**config.mk**
```make
export PLATFORM = ihp-sg13g2
export DESIGN_NAME = uart_rx_packer_ctrl
export DESIGN_NICKNAME = d
export VERILOG_FILES = /design/src/rtl/uart_rx_packer_ctrl.sv
export SDC_FILE = /design/constraint.sdc
export NUM_CORES = 1
export LEC_CHECK = 0
export ABC_AREA = 0
export ABC_CLOCK_PERIOD_IN_PS = 2000
export BUFFER_PORTS_ARGS = -buffer_cell sg13g2_buf_4
export CORE_ASPECT_RATIO = 1.75
export CORE_MARGIN = 20
export CORE_UTILIZATION = 33
export CTS_CLUSTER_DIAMETER = 60
export DETAILED_ROUTE_END_ITERATION = 8
export SYNTH_ARGS = -nofsm -noshare
export SYNTH_HDL_FRONTEND = slang
export SYNTH_SLANG_ARGS = --single-unit
```
**constraint.sdc**
```tcl
create_clock -name clk -period 2 [get_ports clk]
set_clock_uncertainty 0.05 [all_clocks]
set_input_delay 0.4 -clock clk [delete_from_list [all_inputs] [get_ports clk]]
set_output_delay 0.4 -clock clk [all_outputs]
set_load 0.005 [all_outputs]
```
**src/rtl/uart_rx_packer_ctrl.sv**
```systemverilog
// UART receive drain controller: pops received characters, packs them into
// multi-lane words with per-lane error tags, and flushes partial words on
// line-idle timeout or break.
module uart_rx_packer_ctrl #(
    parameter int unsigned DATA_BITS      = 8,
    parameter int unsigned BYTES_PER_WORD = 4,
    parameter int unsigned TIMEOUT_TICKS  = 640
) (
    input  logic                          clk,
    input  logic                          rst_n,
    input  logic                          enable,
    input  logic                          tick_16x,
    input  logic                          rx_data_ready,
    input  logic [DATA_BITS-1:0]          rx_data,
    input  logic                          frame_error,
    input  logic                          parity_error,
    input  logic                          overrun_error,
    input  logic                          break_detect,
    output logic                          read_data,
    output logic                          clear_error,
    output logic [8*BYTES_PER_WORD-1:0]   word_data,
    output logic [2:0]                    word_bytes,
    output logic [BYTES_PER_WORD-1:0]     word_err,
    output logic                          word_valid,
    input  logic                          word_ready,
    output logic                          irq_timeout,
    output logic                          irq_break
);

    localparam int unsigned WORD_W = 8 * BYTES_PER_WORD;
    localparam int unsigned CNT_W  = $clog2(TIMEOUT_TICKS + 1);
    localparam logic [2:0]       LAST_IDX = 3'(BYTES_PER_WORD - 1);
    localparam logic [CNT_W-1:0] TO_MAX   = CNT_W'(TIMEOUT_TICKS);
    localparam logic [CNT_W-1:0] TO_PRE   = CNT_W'(TIMEOUT_TICKS - 1);

    typedef enum logic [1:0] {
        S_IDLE    = 2'd0,
        S_READ    = 2'd1,
        S_CAPTURE = 2'd2,
        S_EMIT    = 2'd3
    } state_t;

    state_t             r_state;
    state_t             w_state_next;
    logic [2:0]         r_idx;
    logic [WORD_W-1:0]  r_word;
    logic [BYTES_PER_WORD-1:0] r_err;
    logic [CNT_W-1:0]   r_tcount;
    logic               r_flush_pending;
    logic               r_break_q;
    logic               r_read_data;
    logic               r_clear_error;
    logic               r_word_valid;
    logic               r_irq_timeout;
    logic               r_irq_break;

    logic w_err_any;
    logic w_break_rise;
    logic w_break_flush;
    logic w_tick_count;
    logic w_timeout_hit;
    logic w_flush;
    logic w_capture;
    logic w_accept;
    logic w_emit_entry;

    assign w_err_any     = frame_error | parity_error | overrun_error;
    assign w_break_rise  = break_detect & ~r_break_q;
    assign w_break_flush = w_break_rise && (r_idx != 3'd0);
    assign w_tick_count  = (r_state == S_IDLE) && (r_idx != 3'd0) && !rx_data_ready
                           && tick_16x && (r_tcount != TO_MAX);
    assign w_timeout_hit = w_tick_count && (r_tcount == TO_PRE);
    assign w_flush       = r_flush_pending | w_timeout_hit | w_break_flush;
    assign w_capture     = (r_state == S_CAPTURE);
    assign w_accept      = (r_state == S_EMIT) && word_ready;
    assign w_emit_entry  = (w_state_next == S_EMIT) && (r_state != S_EMIT);

    assign read_data   = r_read_data;
    assign clear_error = r_clear_error;
    assign word_data   = r_word;
    assign word_bytes  = r_idx;
    assign word_err    = r_err;
    assign word_valid  = r_word_valid;
    assign irq_timeout = r_irq_timeout;
    assign irq_break   = r_irq_break;

    // State register
    always_ff @(posedge clk or negedge rst_n) begin
        if (!rst_n) r_state <= S_IDLE;
        else        r_state <= w_state_next;
    end

    // Next-state decode; a pending flush outranks a new read
    always_comb begin
        w_state_next = r_state;
        case (r_state)
            S_IDLE: begin
                if (w_flush && (r_idx != 3'd0))
                    w_state_next = S_EMIT;
                else if (enable && rx_data_ready && !break_detect)
                    w_state_next = S_READ;
            end
            S_READ:    w_state_next = S_CAPTURE;
            S_CAPTURE: w_state_next = (r_idx == LAST_IDX) ? S_EMIT : S_IDLE;
            S_EMIT:    if (word_ready) w_state_next = S_IDLE;
            default:   w_state_next = S_IDLE;
        endcase
    end

    // Registered strobes, decoded from the upcoming state so they align with it
    always_ff @(posedge clk or negedge rst_n) begin
        if (!rst_n) begin
            r_read_data   <= 1'b0;
            r_clear_error <= 1'b0;
            r_word_valid  <= 1'b0;
            r_irq_timeout <= 1'b0;
            r_irq_break   <= 1'b0;
            r_break_q     <= 1'b0;
        end else begin
            r_read_data   <= (w_state_next == S_READ);
            r_clear_error <= (w_state_next == S_CAPTURE) && w_err_any;
            r_word_valid  <= (w_state_next == S_EMIT);
            r_irq_timeout <= w_timeout_hit;
            r_irq_break   <= w_break_rise;
            r_break_q     <= break_detect;
        end
    end

    // Lane packing and error tagging; cleared once the host takes the word
    always_ff @(posedge clk or negedge rst_n) begin
        if (!rst_n) begin
            r_word <= '0;
            r_err  <= '0;
            r_idx  <= 3'd0;
        end else if (w_capture) begin
            for (int i = 0; i < BYTES_PER_WORD; i++) begin
                if (r_idx == 3'(i)) begin
                    r_word[8*i +: 8] <= 8'(rx_data);
                    r_err[i]         <= w_err_any;
                end
            end
            r_idx <= r_idx + 3'd1;
        end else if (w_accept) begin
            r_word <= '0;
            r_err  <= '0;
            r_idx  <= 3'd0;
        end
    end

    // Line-idle counter, saturating, only while a partial word waits
    always_ff @(posedge clk or negedge rst_n) begin
        if (!rst_n)                     r_tcount <= '0;
        else if (w_capture || w_accept) r_tcount <= '0;
        else if (w_tick_count)          r_tcount <= r_tcount + CNT_W'(1);
    end

    // Flush request from timeout or break; consumed on entry to emit
    always_ff @(posedge clk or negedge rst_n) begin
        if (!rst_n)
            r_flush_pending <= 1'b0;
        else if (w_emit_entry)
            r_flush_pending <= 1'b0;
        else if ((w_timeout_hit || w_break_flush) && (r_state != S_EMIT))
            r_flush_pending <= 1'b1;
    end

endmodule
```
==> qor.yml, run 1 <==
die:
  initial_core_util_pct: 33.83
  taps: 0
  die_x_um: 130.5
  core_area_um2: 13990
  dieArea_um2: 25900
  num_io_pins: 62
  die_y_um: 198.4
  rows: 41
drt:
  wire_per_inst_um: 29.70
  drt_iter0_drc: 83
  wirelength_um: 9622
  drtPass1Iterations: 4
  vias_per_cell: 6.006
  drtAntennaViolNets: 0
  drc: 0
  vias: 1946
job:
  cap_violations: 0
timing:
  worst_pin_slew_ns: 0.3832
  final_hold_viol_count: 0
  setup-violations-final: 0
  drv_fanout: 1
  final.period_utilization_pct: 67.60
  fin_setup_tns_ns: 0
  hold_slack_ns: 0.1566
  fmax_mhz: 739.7
  slew_headroom_pct: 84.72
  drv_slew: 0
  fin_crit_ns: 1.352
  rsz0062_at_grt: "no"
setup_path:
  cp-end-kind: "flop"
  r2r_start: "r_state[0]$_DFF_PN0_"
  start_kind: "flop"
  worstSetupPathType: "reg -> reg"
  worstPathRequired_ns: 2.12
  worstPathMaxFanout: 6
  ff2ff_setup_slack_ns: 0.65
  worst-r2r-cell-count: 6
  critPathArrivalTime_ns: 1.47
  r2r_end: "word_data[26]$_DFFE_PN0P_"
grt:
  grt_overflow: 0
  antenna_found_initial: 0
  gr-usage-all-layers_pct: 5.468
  grt_pass1_vias: 2080
  grt_max_degree: 17
  grt_pass1_wl_um: 14950
cells_and_area:
  synthToLayoutAreaGrowth_pct: 37.00
  final_common_cell: "buf_4"
  fin_nets: 338
  fin_area_um2: 6483
  final_cell_mix: "61 x buf_4, 58 x dfrbpq_1, 39 x mux2_1, 22 x buf_1, 17 x inv_1"
  antennaDiodeCount: 0
  drive_gt1_share_pct: 24.38
logic_synthesis:
  synth_top_flop_cell: "dfrbpq_1"
  synth_top_area_cell: "dfrbpq_1"
  yosysSeqAreaShare_pct: 60.05
  netlist_top_cells_area: "dfrbpq_1 60%, mux2_1 15%, o21ai_1 2.9%"
  synthesis.nets: 244
  synthCells: 226
  avgSynthCellArea_um2: 20.94
  ys_ff_latch: 58
  yosysWarnings: 1
  yosys.area.top_type_share_pct: 60.05
  ys_types: 25
  syn_area_um2: 4732
hold_path:
  min_path_type: "in -> reg"
  hp-start: "break_detect"
  hold_end: "r_break_q$_DFF_PN0_"
  whs_path_depth: 1
power_and_ir_drop:
  totalPowerFinal_uw: 4934
  power.density_nw_per_um2: 761.1
  vdd_drop_max_uv: 6136
  leakage_uw: 0.5264
clock_tree:
  clkSlewWorstSetupHoldPaths_ns: 0.03
  cts_made_buffers: 17
  hold_buffers: 0
  cts.sinks: 58
  cts_buffer_depth: 2
  root_buffer: "buf_8"
  post-cts-setup-buffers: 0
  clock_latency_ns: 0.29
  cts.repair.resized: 0
  h-tree-depth: 4
  cts_tree: "built"
place:
  io_buffers: 61
  gp_congestion: 0.5575
  place_hpwl_um: 7607
  postPlaceCellArea_um2: 5701
status:
  violations: "max-fanout violations"
  status: "finished, violations left"
-- stage by stage --
step / cells / util (%) / setup slack, ns
after floorplan: 226 / - / 0.8029
after global placement: 301 / 40.76 / 0.5703
after detailed placement: 301 / 40.76 / 0.5695
after CTS: 324 / 46.35 / 0.6207
after global routing: 324 / 46.35 / 0.4745
final: 324 / 46.35 / 0.6480
-- flip-flops by register name, indices dropped and copies added (netlist names) --
name and flops:
word_data 32, r_tcount 10, word_err 4, word_bytes 3, r_state 2, clear_error 1, irq_break 1, irq_timeout 1
r_break_q 1, r_flush_pending 1, read_data 1, word_valid 1
-- report_power, final --
group	internal, µW	switching (µW)
combinational	609	445
clock	1200	428
sequential	2080	167
-- cell type report --
cell class	count	area, µm²
flip-flops and latches	58	2841
repair buffers	83	1045
fillers	798	7503
clock buffers	17	749.3
clock inverters	6	32.66
multi-input cells	149	1755
inverters	11	59.88
-- layer usage --
metal   global-route usage, %  up-vias  part of all wire [%]  wire [µm]
Metal1                      -     1040                     -          -
Metal2                  14.24      881                    56       5435
Metal3                  8.141       23                    42       4043
Metal4                 0.3887        2                   1.4        138
Metal5                      0        -                 0.052          5
-- synth_stat cells (4+ instances only) --
cell / instances
dfrbpq_1: 58
mux2_1: 39
nor2_1: 16
o21ai_1: 15
nand2_1: 13
and2_1: 11
inv_1: 11
a21oi_1: 9
nor4_1: 7
or3_1: 7
buf_2: 6
nor3_1: 6
nand2b_1: 4
nand3b_1: 4
nand4_1: 4
-- worst max path at each step --
stage | end | slack, ns | start
4_1_cts | word_data[10]$_DFFE_PN0P_ | 0.62 | r_state[0]$_DFF_PN0_
2_1_floorplan | r_tcount[9]$_DFFE_PN0P_ | 0.80 | rx_data_ready
6_report | word_data[26]$_DFFE_PN0P_ | 0.65 | r_state[0]$_DFF_PN0_
3_5_place_dp | r_state[0]$_DFF_PN0_ | 0.57 | rx_data_ready
5_1_grt | word_data[10]$_DFFE_PN0P_ | 0.47 | r_state[0]$_DFF_PN0_
3_3_place_gp | word_data[10]$_DFFE_PN0P_ | 0.57 | word_ready
-- logic make-up (layout without fill, tap and decap cells) --
group | Yosys count | count (layout) | share of synthesized area (%)
AOI/OAI and AO/OA | 27 | 27 | 5.444
muxes | 39 | 39 | 14.95
DFF | 58 | 58 | 60.05
buffers and inverters | 19 | 117 | 2.876
and+or+nand+nor | 81 | 81 | 16.07
xor gates and xnor gates | 2 | 2 | 0.6135
-- worst max-delay path, cell delays in order, from the launching register on --
cell and delay, ns:
dfrbpq_1 0.20, buf_1 0.13, or2_1 0.13, nor2_1 0.04
o21ai_1 0.24, buf_1 0.24, mux2_1 0.21
Power figures use the tool's default switching activity.
==> inputs of run 2 (changes only) <==
Settings changed: ABC_AREA 0 to 1, ABC_CLOCK_PERIOD_IN_PS 2000 to 1250.
Clock period 2 ns to 1.25 ns, I/O delays scaled along.
==> qor.yml, run 2 <==
clock_tree:
  cts_made_buffers: 17  # unchanged
  cts_tree: "built"
  cts.sinks: 58  # unchanged
  cts_buffer_depth: 2  # unchanged
  root_buffer: "buf_8"
  clkSlewWorstSetupHoldPaths_ns: 0.03  # about the same
  clock_latency_ns: 0.29  # about the same
  h-tree-depth: 4  # unchanged
logic_synthesis:
  ys_types: 21  # -16%
  syn_area_um2: 4511  # -4.7%
  synthMostInstantiatedCell: "dfrbpq_1"
  synthesis.nets: 231  # -5.3%
  synthCells: 213  # -5.8%
  synth_top_flop_cell: "dfrbpq_1"
  yosys.area.top_type_share_pct: 62.99  # +2.9 points
  yosysSeqAreaShare_pct: 62.99  # +2.9 points
  ys_ff_latch: 58  # unchanged
  avgSynthCellArea_um2: 21.18  # +1.1%
  netlist_top_cells_area: "dfrbpq_1 63%, mux2_1 14%, nor2_1 3.5%"
  synthTopCellsByCount: "58 x dfrbpq_1, 36 x mux2_1, 22 x nor2_1, 14 x nand2_1, 12 x inv_1"
  synth_top_area_cell: "dfrbpq_1"
  yosysWarnings: 1  # unchanged
timing:
  drv_fanout: 1  # unchanged
  drv_slew: 0  # unchanged
  fmax_mhz: 869.7  # +18%
  setup-violations-final: 0  # unchanged
  worst_slack_ns: 0.1002  # -0.5478 ns
  worst_pin_slew_ns: 0.2304  # -0.1527 ns
  fin_crit_ns: 1.150  # -0.2022 ns
  final_hold_viol_count: 0  # unchanged
  final.period_utilization_pct: 91.99  # +24 points
  rsz0062_at_grt: "yes"
  slew_headroom_pct: 90.81  # +6.1 points
cells_and_area:
  antennaDiodeCount: 0  # unchanged
  final_cell_mix: "66 x buf_4, 56 x dfrbpq_1, 36 x mux2_1, 23 x buf_1, 22 x nor2_1"
  drive_gt1_share_pct: 34.16  # +9.8 points
  final_cells: 322  # -0.62%
  fin_area_um2: 6436  # -0.73%
  fin_nets: 336  # -0.59%
  ff_latch_area_um2: 2845  # +0.13%
  largest_reg_flops: 32  # unchanged
  fill_cells: 776  # -2.8%
  final_common_cell: "buf_4"
  synthToLayoutAreaGrowth_pct: 42.68
  utilization_pct: 48.46  # +2.1 points
  multi_input_area_um2: 1537  # -12%
setup_path:
  critical_path_depth: 9  # +3
  worstPathMaxFanout: 5  # -1
  worstSetupPathType: "reg -> reg"
  cp-end-kind: "flop"
  worst-r2r-cell-count: 9  # +3
  crit_family: "simple AND/OR/NAND/NOR gates"
  critPathArrivalTime_ns: 1.26  # -0.21 ns
  cp_slowest_cell: "dfrbpq_1"
  worstPathRequired_ns: 1.36  # -0.76 ns
  worstPathCellList: "nand3_1 -> buf_1 -> nor2_1 -> nand2_2 -> nor2_2 -> nand2_2 -> nor2b_2 -> nor2_2 -> nor3_2"
  cp.buffers_inverters: 1  # -1
  cpPeakStageDelay_ns: 0.21  # -0.03 ns
  start_kind: "flop"
grt:
  gr-usage-all-layers_pct: 5.232  # -0.24 points
  grt_pass1_vias: 1861  # -11%
  antenna_found_initial: 0  # unchanged
  grt_overflow: 0  # unchanged
  grt_pass1_wl_um: 13560  # -9.3%
  grt_max_degree: 17  # unchanged
die:
  core_area_um2: 13280  # -5.0%
  num_io_pins: 62  # unchanged
  dieArea_um2: 24990  # -3.5%
  die_y_um: 194.7  # -1.9%
  rows: 40  # -2.4%
  taps: 0  # unchanged
  die_x_um: 128.4  # -1.6%
  initial_core_util_pct: 33.96  # +0.13 points
drt:
  drt_iter0_drc: 99  # +19%
  vias: 1771  # -9.0%
  drtAntennaViolNets: 0  # unchanged
  wire_per_inst_um: 27.92  # -6.0%
  wirelength_um: 8990  # -6.6%
  drc: 0  # unchanged
  vias_per_cell: 5.500  # -8.4%
  drtPass1Iterations: 4  # unchanged
job:
  cap_violations: 0  # unchanged
status:
  status: "finished, violations left"
  violations: "max-fanout violations"
power_and_ir_drop:
  leakage_uw: 0.4784  # -9.1%
  power.density_nw_per_um2: 1257  # +65%
  vdd_drop_max_uv: 10840  # +77%
  totalPowerFinal_uw: 8089  # +64%
place:
  io_buffers: 61  # unchanged
  placedCellCount: 298  # -1.0%
  gp_congestion: 0.5169  # -7.3%
  place_hpwl_um: 7102  # -6.6%
  post-place-ws_ns: -0.01151  # -0.5810 ns
  postPlaceCellArea_um2: 5614  # -1.5%
hold_path:
  min_path_type: "in -> async"
[run 2: cell count changes in the layout (fill, tap and decap cells not counted), sizes merged, moves of 4 or more]
cell    change
a21oi       -4
and2        -9
buf         +8
inv         +5
nand2       +5
nand2b      -4
nand3       +8
nand3b      -4
nor2       +13
nor2b      +10
nor3        +6
nor4        -6
o21ai      -11
or3         -7
[run 2: kinds of logic (layout without fill, tap and decap cells)]
group / Yosys count / count (layout) / synth area share [%]
flip-flops: 58 / 58 / 62.99
AO/OA/AOI/OAI: 9 / 9 / 1.810
buffers and inverters: 22 / 131 / 3.178
AND/OR/NAND/NOR: 88 / 88 / 17.54
multiplexers: 36 / 36 / 14.48
[run 2: worst paths after layout]
path / startpoint / to / slack (ns)
max: r_tcount[1]$_DFFE_PN0P_ / r_tcount[9]$_DFFE_PN0P_ / 0.10
min: rst_n / irq_break$_DFF_PN0_ / 0.1
max reg2reg: r_tcount[1]$_DFFE_PN0P_ / r_tcount[9]$_DFFE_PN0P_ / 0.10
min reg2reg: r_break_q$_DFF_PN0_ / irq_break$_DFF_PN0_ / 0.20
max in group asynchronous: rst_n / word_data[1]$_DFFE_PN0P_ / 0.67
min in group clk: enable / read_data$_DFF_PN0_ / 0.11
[run 2: routing by layer]
metal	vias up	routed length [µm]	track usage [%]
Metal5	-	12	0
Metal4	6	55	0
Metal3	20	3517	7.278
Metal2	767	5403	14.33
Metal1	978	-	-
[run 2: final cells by class]
cell class	instances	share of cell area, %
multi-input combinational	133	23.88
clock buffer	17	11.64
clock inverter	6	0.5075
timing repair buffer	92	18.24
inverter	16	1.522
sequential	58	44.21
[run 2: per-stage QoR]
step | hold WS (ns) | TNS [ns]
2_1_floorplan | 0.1778 | 0
6_report | 0.09933 | 0
5_1_grt | 0.08062 | -0.01335
3_3_place_gp | 0.1912 | 0
4_1_cts | 0.09409 | 0
3_5_place_dp | 0.1880 | -0.01151
[run 2: timing repair]
action	CTS	global route
resized for setup	0	7
setup buffers	0	0
endpoints found under the setup margin	0	21
hold buffers	1	0
hold endpoints to repair	1	0
[run 2: report_power, final]
part	internal [µW]	switching, µW
Combinational	1100	717
Clock	1920	705
Sequential	3390	253
==> inputs of run 3 (changes only) <==
Settings changed: PLACE_DENSITY set to 0.63, REMOVE_ABC_BUFFERS set to 1.
==> qor.yml, run 3 (synthesized netlist as in run 2, its figures left out) <==
drt:
  drtAntennaViolNets: 0  # unchanged
  drc: 0  # unchanged
  vias: 1764  # -0.40%
  wire_per_inst_um: 26.74  # -4.2%
  drt_iter0_drc: 61  # -38%
  drtPass1Iterations: 4  # unchanged
  wirelength_um: 8582  # -4.5%
  vias_per_cell: 5.495  # about the same
timing:
  worst_pin_slew_ns: 0.2182  # -0.01225 ns
  final.period_utilization_pct: 92.62  # +0.64 points
  setup-violations-final: 0  # unchanged
  hold_slack_ns: 0.1097  # +0.01041 ns
  final_hold_viol_count: 0  # unchanged
  drv_slew: 0  # unchanged
  slew_headroom_pct: 91.30  # +0.49 points
  rsz0062_at_grt: "yes"
  drv_fanout: 1  # unchanged
  worst_slack_ns: 0.09219  # -0.007984 ns
  fmax_mhz: 863.7  # -0.69%
  fin_crit_ns: 1.158  # +0.007984 ns
  fin_setup_tns_ns: 0  # unchanged
setup_path:
  worst-r2r-cell-count: 7  # -2
  crit_path_frequent_cell: "nand3_1"
  start_kind: "flop"
  ff2ff_setup_slack_ns: 0.09  # about the same
  critPathArrivalTime_ns: 1.28  # +0.02 ns
  worstPathCellList: "nand3_1 -> nor3_1 -> nand3_1 -> nand3_1 -> nand2_1 -> nand2_2 -> a21oi_1"
  cp-startpoint: "r_tcount[1]$_DFFE_PN0P_"
  r2r_start: "r_tcount[1]$_DFFE_PN0P_"
  worstSetupPathType: "reg -> reg"
  worstPathMaxFanout: 5  # unchanged
  cp.buffers_inverters: 0  # -1
  cpPeakStageDelay_ns: 0.22  # about the same
  critical_path_depth: 7  # -2
  r2r_end: "r_flush_pending$_DFFE_PN0P_"
  cp-end-kind: "flop"
  crit_end: "r_flush_pending$_DFFE_PN0P_"
  crit_family: "simple AND/OR/NAND/NOR gates"
  cp_slowest_cell: "dfrbpq_1"
  worstPathRequired_ns: 1.37  # about the same
cells_and_area:
  drive_gt1_share_pct: 33.64  # -0.52 points
  utilization_pct: 48.37  # -0.082 points
  fill_cells: 751  # -3.2%
  largest_reg_flops: 32  # unchanged
  final_cell_mix: "65 x buf_4, 58 x dfrbpq_1, 36 x mux2_1, 22 x nor2_1, 19 x buf_1"
  synthToLayoutAreaGrowth_pct: 42.44
  antennaDiodeCount: 0  # unchanged
  final_common_cell: "buf_4"
  fin_nets: 335  # -0.30%
clock_tree:
  h-tree-depth: 4  # unchanged
  cts_made_buffers: 17  # unchanged
  cts.sinks: 58  # unchanged
  clkSlewWorstSetupHoldPaths_ns: 0.03  # about the same
  clock_latency_ns: 0.29  # about the same
  cts_tree: "built"
  cts_buffer_depth: 2  # unchanged
  root_buffer: "buf_8"
die:
  core_area_um2: 13280  # unchanged
  die_x_um: 128.4  # unchanged
  rows: 40  # unchanged
  taps: 0  # unchanged
  num_io_pins: 62  # unchanged
  dieArea_um2: 24990  # unchanged
  initial_core_util_pct: 33.96  # unchanged
  die_y_um: 194.7  # unchanged
grt:
  grt_pass1_wl_um: 13150  # -3.1%
  gr-usage-all-layers_pct: 4.989  # -0.24 points
  grt_max_degree: 17  # unchanged
  grt_pass1_vias: 1895  # +1.8%
  grt_overflow: 0  # unchanged
  antenna_found_initial: 0  # unchanged
hold_path:
  min_path_type: "in -> reg"
  hp-start: "enable"
  whs_path_depth: 3
power_and_ir_drop:
  vdd_drop_max_uv: 9834  # -9.3%
  power.density_nw_per_um2: 1258  # about the same
  leakage_uw: 0.4852  # +1.4%
place:
  post-place-ws_ns: -0.002944  # +0.008562 ns
  place_hpwl_um: 6809  # -4.1%
  gp_congestion: 0.5069  # -1.9%
  io_buffers: 61  # unchanged
status:
  status: "finished, violations left"
  violations: "max-fanout violations"
job:
  cap_violations: 0  # unchanged
## run 3: how the worst min path moves through the flow
stage | to | slack, ns
2_1_floorplan | irq_break$_DFF_PN0_ | 0.18
3_3_place_gp | irq_break$_DFF_PN0_ | 0.19
3_5_place_dp | irq_break$_DFF_PN0_ | 0.20
4_1_cts | read_data$_DFF_PN0_ | 0.10
5_1_grt | clear_error$_DFF_PN0_ | 0.11
6_report | read_data$_DFF_PN0_ | 0.11
## run 3: final cells by class
cell class	count	area, µm²	share of cell area (%)
Sequential cell	58	2841	44.22
Multi-Input combinational cell	133	1526	23.75
Timing Repair Buffer	91	1181	18.38
Clock buffer	17	749.3	11.66
Inverter	16	94.35	1.469
Clock inverter	6	32.66	0.5083
## run 3: metrics by stage
stage               instance area, µm²  cells  total power (µW)
floorplan                         4462    207              4413
global placement                  5601    295              5488
detailed placement                5601    295              5507
CTS                               6399    319              8149
global route                      6425    321              8418
finish                            6425    321              8081
## run 3: routing by layer
metal	vias up	GRT usage, %	wire [µm]
Metal4	0	0	42
Metal3	12	7.482	3594
Metal1	978	-	-
Metal5	-	0	0
Metal2	774	12.99	4945
## run 3: worst min-delay path, delay by kind of cell
family	cells	cell delay (ns)
buf+inv	1	0.06
simple gates	2	0.10
## run 3: what timing repair did
action,in CTS,in global routing
setup buffers,0,2
gates resized for setup,0,2
setup endpoints to repair,0,11
endpoints found under the hold margin,1,0
hold buffers,1,0
## run 3: power breakdown
part | switching, µW | total, µW | internal (µW)
clock | 685 | 2610 | 1920
sequential | 235 | 3620 | 3380
combinational | 732 | 1860 | 1120
